===== config.mk =====
export PLATFORM = ihp-sg13g2
export DESIGN_NAME = regfile_writer
export DESIGN_NICKNAME = d
export VERILOG_FILES = /design/src/rtl/mips_rf_pkg.sv /design/src/rtl/rf_wr_fifo.sv /design/src/rtl/regfile_writer.sv
export SDC_FILE = /design/constraint.sdc
export NUM_CORES = 2
export LEC_CHECK = 0
export BUFFER_PORTS_ARGS = -buffer_cell sg13g2_buf_1
export CORE_AREA = 18 18 409 412
export CTS_CLUSTER_SIZE = 5
export DETAILED_ROUTE_END_ITERATION = 8
export DIE_AREA = 0 0 427 430
export PLACE_DENSITY = 0.81
export SLEW_MARGIN = 15
export SYNTH_ARGS = -nofsm -noshare
export SYNTH_HDL_FRONTEND = slang
export SYNTH_HIERARCHICAL = 1
export SYNTH_SLANG_ARGS = --single-unit

===== constraint.sdc =====
create_clock -name clk -period 26.1 [get_ports clk]
set_input_delay 2.61 -clock clk [delete_from_list [all_inputs] [get_ports clk]]
set_output_delay 2.61 -clock clk [all_outputs]
set_load 0.01 [all_outputs]

===== src/rtl/mips_rf_pkg.sv =====
// mips_rf_pkg: shared types, sizes and byte-mask helper for the GPR write side
package mips_rf_pkg;
    localparam int DATA_W = 32;
    localparam int NREG = 32;
    localparam int ADDR_W = 5;

    typedef struct packed {
        logic [ADDR_W-1:0] addr;
        logic [DATA_W-1:0] data;
        logic [3:0] be;
    } wr_req_t;

    function automatic logic [DATA_W-1:0] be_mask(input logic [3:0] be);
        return {{8{be[3]}}, {8{be[2]}}, {8{be[1]}}, {8{be[0]}}};
    endfunction
endpackage


===== src/rtl/rf_wr_fifo.sv =====
// rf_wr_fifo: in-order write-request queue with per-entry valid flags
module rf_wr_fifo
    import mips_rf_pkg::*;
#(
    parameter int QDEPTH = 2
) (
    input  logic clk,
    input  logic reset,
    input  logic push_valid,
    output logic push_ready,
    input  wr_req_t push_req,
    input  logic freeze,
    output logic pop,
    output wr_req_t head_req,
    output logic [QDEPTH-1:0] valid,
    output logic [ADDR_W-1:0] addrs [QDEPTH],
    output logic [$clog2(QDEPTH):0] count
);
    localparam int PW = $clog2(QDEPTH);
    localparam int CW = PW + 1;

    wr_req_t mem [QDEPTH];
    logic [PW-1:0] head, tail;
    logic push;

    // a full queue refuses even when a pop happens on the same edge
    assign push_ready = !reset && int'(count) < QDEPTH;
    assign push = push_valid && push_ready;
    assign pop = count != '0 && !freeze;
    assign head_req = mem[head];

    for (genvar g = 0; g < QDEPTH; g++) begin : g_addr
        assign addrs[g] = mem[g].addr;
    end

    always_ff @(posedge clk)
        if (push) mem[tail] <= push_req;

    always_ff @(posedge clk or posedge reset)
        if (reset) begin
            head <= '0;
            tail <= '0;
            count <= '0;
            valid <= '0;
        end else begin
            if (pop) begin
                head <= head + PW'(1);
                valid[head] <= 1'b0;
            end
            if (push) begin
                tail <= tail + PW'(1);
                valid[tail] <= 1'b1;
            end
            count <= count + CW'(push) - CW'(pop);
        end
endmodule


===== src/rtl/regfile_writer.sv =====
// regfile_writer: write side of the MIPS GPR file with queued, byte-merged commits
module regfile_writer
    import mips_rf_pkg::wr_req_t;
    import mips_rf_pkg::be_mask;
    import mips_rf_pkg::ADDR_W;
#(
    parameter int DATA_W = 32,
    parameter int NREG = 32,
    parameter int QDEPTH = 2
) (
    input  logic clk,
    input  logic reset,
    input  logic wr_valid,
    output logic wr_ready,
    input  logic [ADDR_W-1:0] wr_addr,
    input  logic [DATA_W-1:0] wr_data,
    input  logic [3:0] wr_be,
    input  logic freeze,
    output logic [NREG*DATA_W-1:0] regs_flat,
    output logic [NREG-1:0] pending,
    output logic [$clog2(QDEPTH):0] q_count
);
    wr_req_t req, head_req;
    logic commit;
    logic [QDEPTH-1:0] valid;
    logic [ADDR_W-1:0] addrs [QDEPTH];
    logic [DATA_W-1:0] regs [1:NREG-1];
    logic [DATA_W-1:0] mask;

    assign req = {wr_addr, wr_data, wr_be};

    rf_wr_fifo #(.QDEPTH(QDEPTH)) u_fifo (
        .clk(clk),
        .reset(reset),
        .push_valid(wr_valid),
        .push_ready(wr_ready),
        .push_req(req),
        .freeze(freeze),
        .pop(commit),
        .head_req(head_req),
        .valid(valid),
        .addrs(addrs),
        .count(q_count)
    );

    assign mask = be_mask(head_req.be);

    // R0 has no storage, so address-0 commits fall through harmlessly
    always_ff @(posedge clk or posedge reset)
        if (reset)
            for (int k = 1; k < NREG; k++) regs[k] <= '0;
        else if (commit)
            for (int k = 1; k < NREG; k++)
                if (head_req.addr == ADDR_W'(k)) regs[k] <= (regs[k] & ~mask) | (head_req.data & mask);

    always_comb begin
        pending = '0;
        for (int i = 0; i < QDEPTH; i++)
            if (valid[i]) pending[addrs[i]] = 1'b1;
        pending[0] = 1'b0;
    end

    always_comb begin
        regs_flat = '0;
        for (int k = 1; k < NREG; k++) regs_flat[k*DATA_W +: DATA_W] = regs[k];
    end
endmodule


==> results.cfg <==
[drt]
wl_metal3_microns = 98040
wirelength_microns = 211700
drc = 0
detailroute.wirelength.metal4_microns = 6783
viasPerCell = 6.772
routedWlPerCell_microns = 49.48
vias = 28980
drt_iter0_markers = 1660
drtPass1Iterations = 4
wl_metal2_microns = 106700
drtAntennaViolNets = 0

[run_status]
violations = max-fanout violations
status = finished with violations

[worst_setup_path]
critPathLaunchType = primary input
cp.required_ns = 23.49
crit_arrival_ns = 3.29
endpoint_kind = output port
cp_max_fo = 4
path_class = in2out
rrSetupSlack_ns = 23.12

[timing]
drv_slew = 0
drv_fanout = 1
setup_viol = 0
finalHoldViolCount = 0
max_freq_mhz = 169.4
fin_skew_ns = 0.04978
hold_slack_ns = 0.2982
period_needed_ns = 5.904
relSlewSlack = 0.5631
fin_crit_sh = 0.2262
worst_pin_slew_ns = 1.095
fin_tns_setup_ns = 0
rsz0062_at_grt = false

[cts]
cts_num_sinks = 1080
clk_latency_ns = 0.44
htree_levels = 5
clk_pin_slew_ns = 0.02
clock_path_buffers = 4
clock-root-buffer = buf_16
cts_resized = 0
cts_buffers = 265
cts_tree = built
post-cts-setup-buffer-count = 0
cts_hold_buf = 0

[finish]
drive_gt1_frac = 0.08343
num-fill-cells = 6065
stdcell_area_sq_mm = 0.09989
area_growth_pct = 21.83
nNetsFinal = 4318
n_antenna_cell = 0

[floorplanning]
start_util = 0.5390
fp.dieH_microns = 430
rows = 103
coreArea_sq_mm = 0.1521
tap_cells = 0
die_x_microns = 427
dieArea_sq_mm = 0.1836
pin_count = 1104

[grt]
grt_pass1_vias = 30280
grt.total_usage = 0.1432
grt_antenna_before_repair = 1
grt_overflow = 0
grt_max_degree = 17
grt_pass1_wl_microns = 291200

[pwr]
p_sw_mw = 1.776
total_power_mw = 6.883
switching_share = 0.2580
clock_power_share = 0.309
leakage_nw = 4206
seqPwrFrac = 0.481
ir_drop_uv = 1058
power.share.combinational = 0.210
p_per_area_mw_per_mm2 = 68.91
p_int_mw = 5.103

[synthesis]
seq_area_frac_synth = 0.6453
synth_cell_types = 36
ys.flop_type = dfrbpq_1
yosys-top-cells-count = mux2_1, dfrbpq_1, buf_1, buf_8, nor3_2
ys_warn_count = 4
syn_area_per_cell_sq_um = 28.63
yosysTopAreaCellShare = 0.6453
syn_inst = 2864
synth_area_leaders = dfrbpq_1, mux2_1, buf_8
syn-cell-area_sq_mm = 0.08199
ys_seq_elements = 1080
yosysMostFrequentCell = mux2_1
yosys.area.top_type = dfrbpq_1

[hold_path]
hp-class = reg2reg

[placement]
place_congestion = 0.6296
dp_hpwl_microns = 159700
place_area_sq_mm = 0.08751
port_buffers = 1070

[job]
cap_violations = 0
power by group through the flow:
stage / logic [mW] / registers, mW / clock network (mW)
after floorplan: 0.739 / 3.45 / 0
after global placement: 1.39 / 3.30 / 0
after detailed placement: 1.42 / 3.30 / 0
after CTS: 1.44 / 3.30 / 2.12
after global routing: 1.55 / 3.35 / 2.19
final: 1.44 / 3.31 / 2.13
state kept, by name, summed over array words and instances (netlist names):
signal	flops
regs_flat	992
u_fifo/mem	82
u_fifo/count	2
u_fifo/valid	2
u_fifo/head	1
u_fifo/tail	1
routing by layer:
layer,GRT usage,up-vias,part of all wire
Metal1,-,13510,-
Metal2,0.3402,14630,0.50
Metal3,0.2382,817,0.46
Metal4,0.004353,20,0.032
Metal5,0.0002386,-,0.0010
layout by cell type (no fill, tap or decap), drive strengths merged, types with 12 or more instances in the layout:
cell type  instances
buf             1695
dfrbpq          1080
mux2            1115
nand2b            16
nand3             12
nand3b            19
nand4             27
nor2              20
nor3              85
o21ai             28
tiehi             82
tielo             33
through the flow:
step,utilization,worst slack (ns),instances
final,0.6566,20.20,4279
after floorplan,-,6.674,2977
after global placement,0.5752,20.18,4006
after CTS,0.6566,20.18,4279
after global routing,0.6566,20.14,4279
after detailed placement,0.5752,20.19,4006
area by class of cell:
cell class | count | area, sq um | area share
clock buffer | 273 | 12380 | 0.1240
timing repair buffer | 1422 | 10320 | 0.1033
sequential | 1080 | 52910 | 0.5297
tie | 115 | 834.6 | 0.008355
inverter | 5 | 27.22 | 0.0002725
multi-input combinational | 1384 | 23420 | 0.2344
kinds of logic after synthesis:
group | share of synthesized area
multiplexers | 0.2468
flip-flops | 0.6453
buffers and inverters | 0.06891
AND/OR/NAND/NOR | 0.03397
AO/OA/AOI/OAI | 0.004470
XOR/XNOR | 0.0003541
other | 0.0001770
critical path, stage by stage:
cell and delay [ns]:
buf_1 0.12, nor2_1 0.36, buf_1 0.20
path summary, 6_finish.rpt:
path | startpoint | endpoint | depth (start not counted)
max | reset | wr_ready | 3
min | u_fifo/tail | u_fifo/tail | 2
max reg2reg | u_fifo/head | regs_flat[1005] | 6
min reg2reg | u_fifo/tail | u_fifo/tail | 2
max in group asynchronous | reset | regs_flat[289] | 10
min in group asynchronous | reset | u_fifo/tail | 2
No activity file was read; power rests on OpenSTA's default activity.
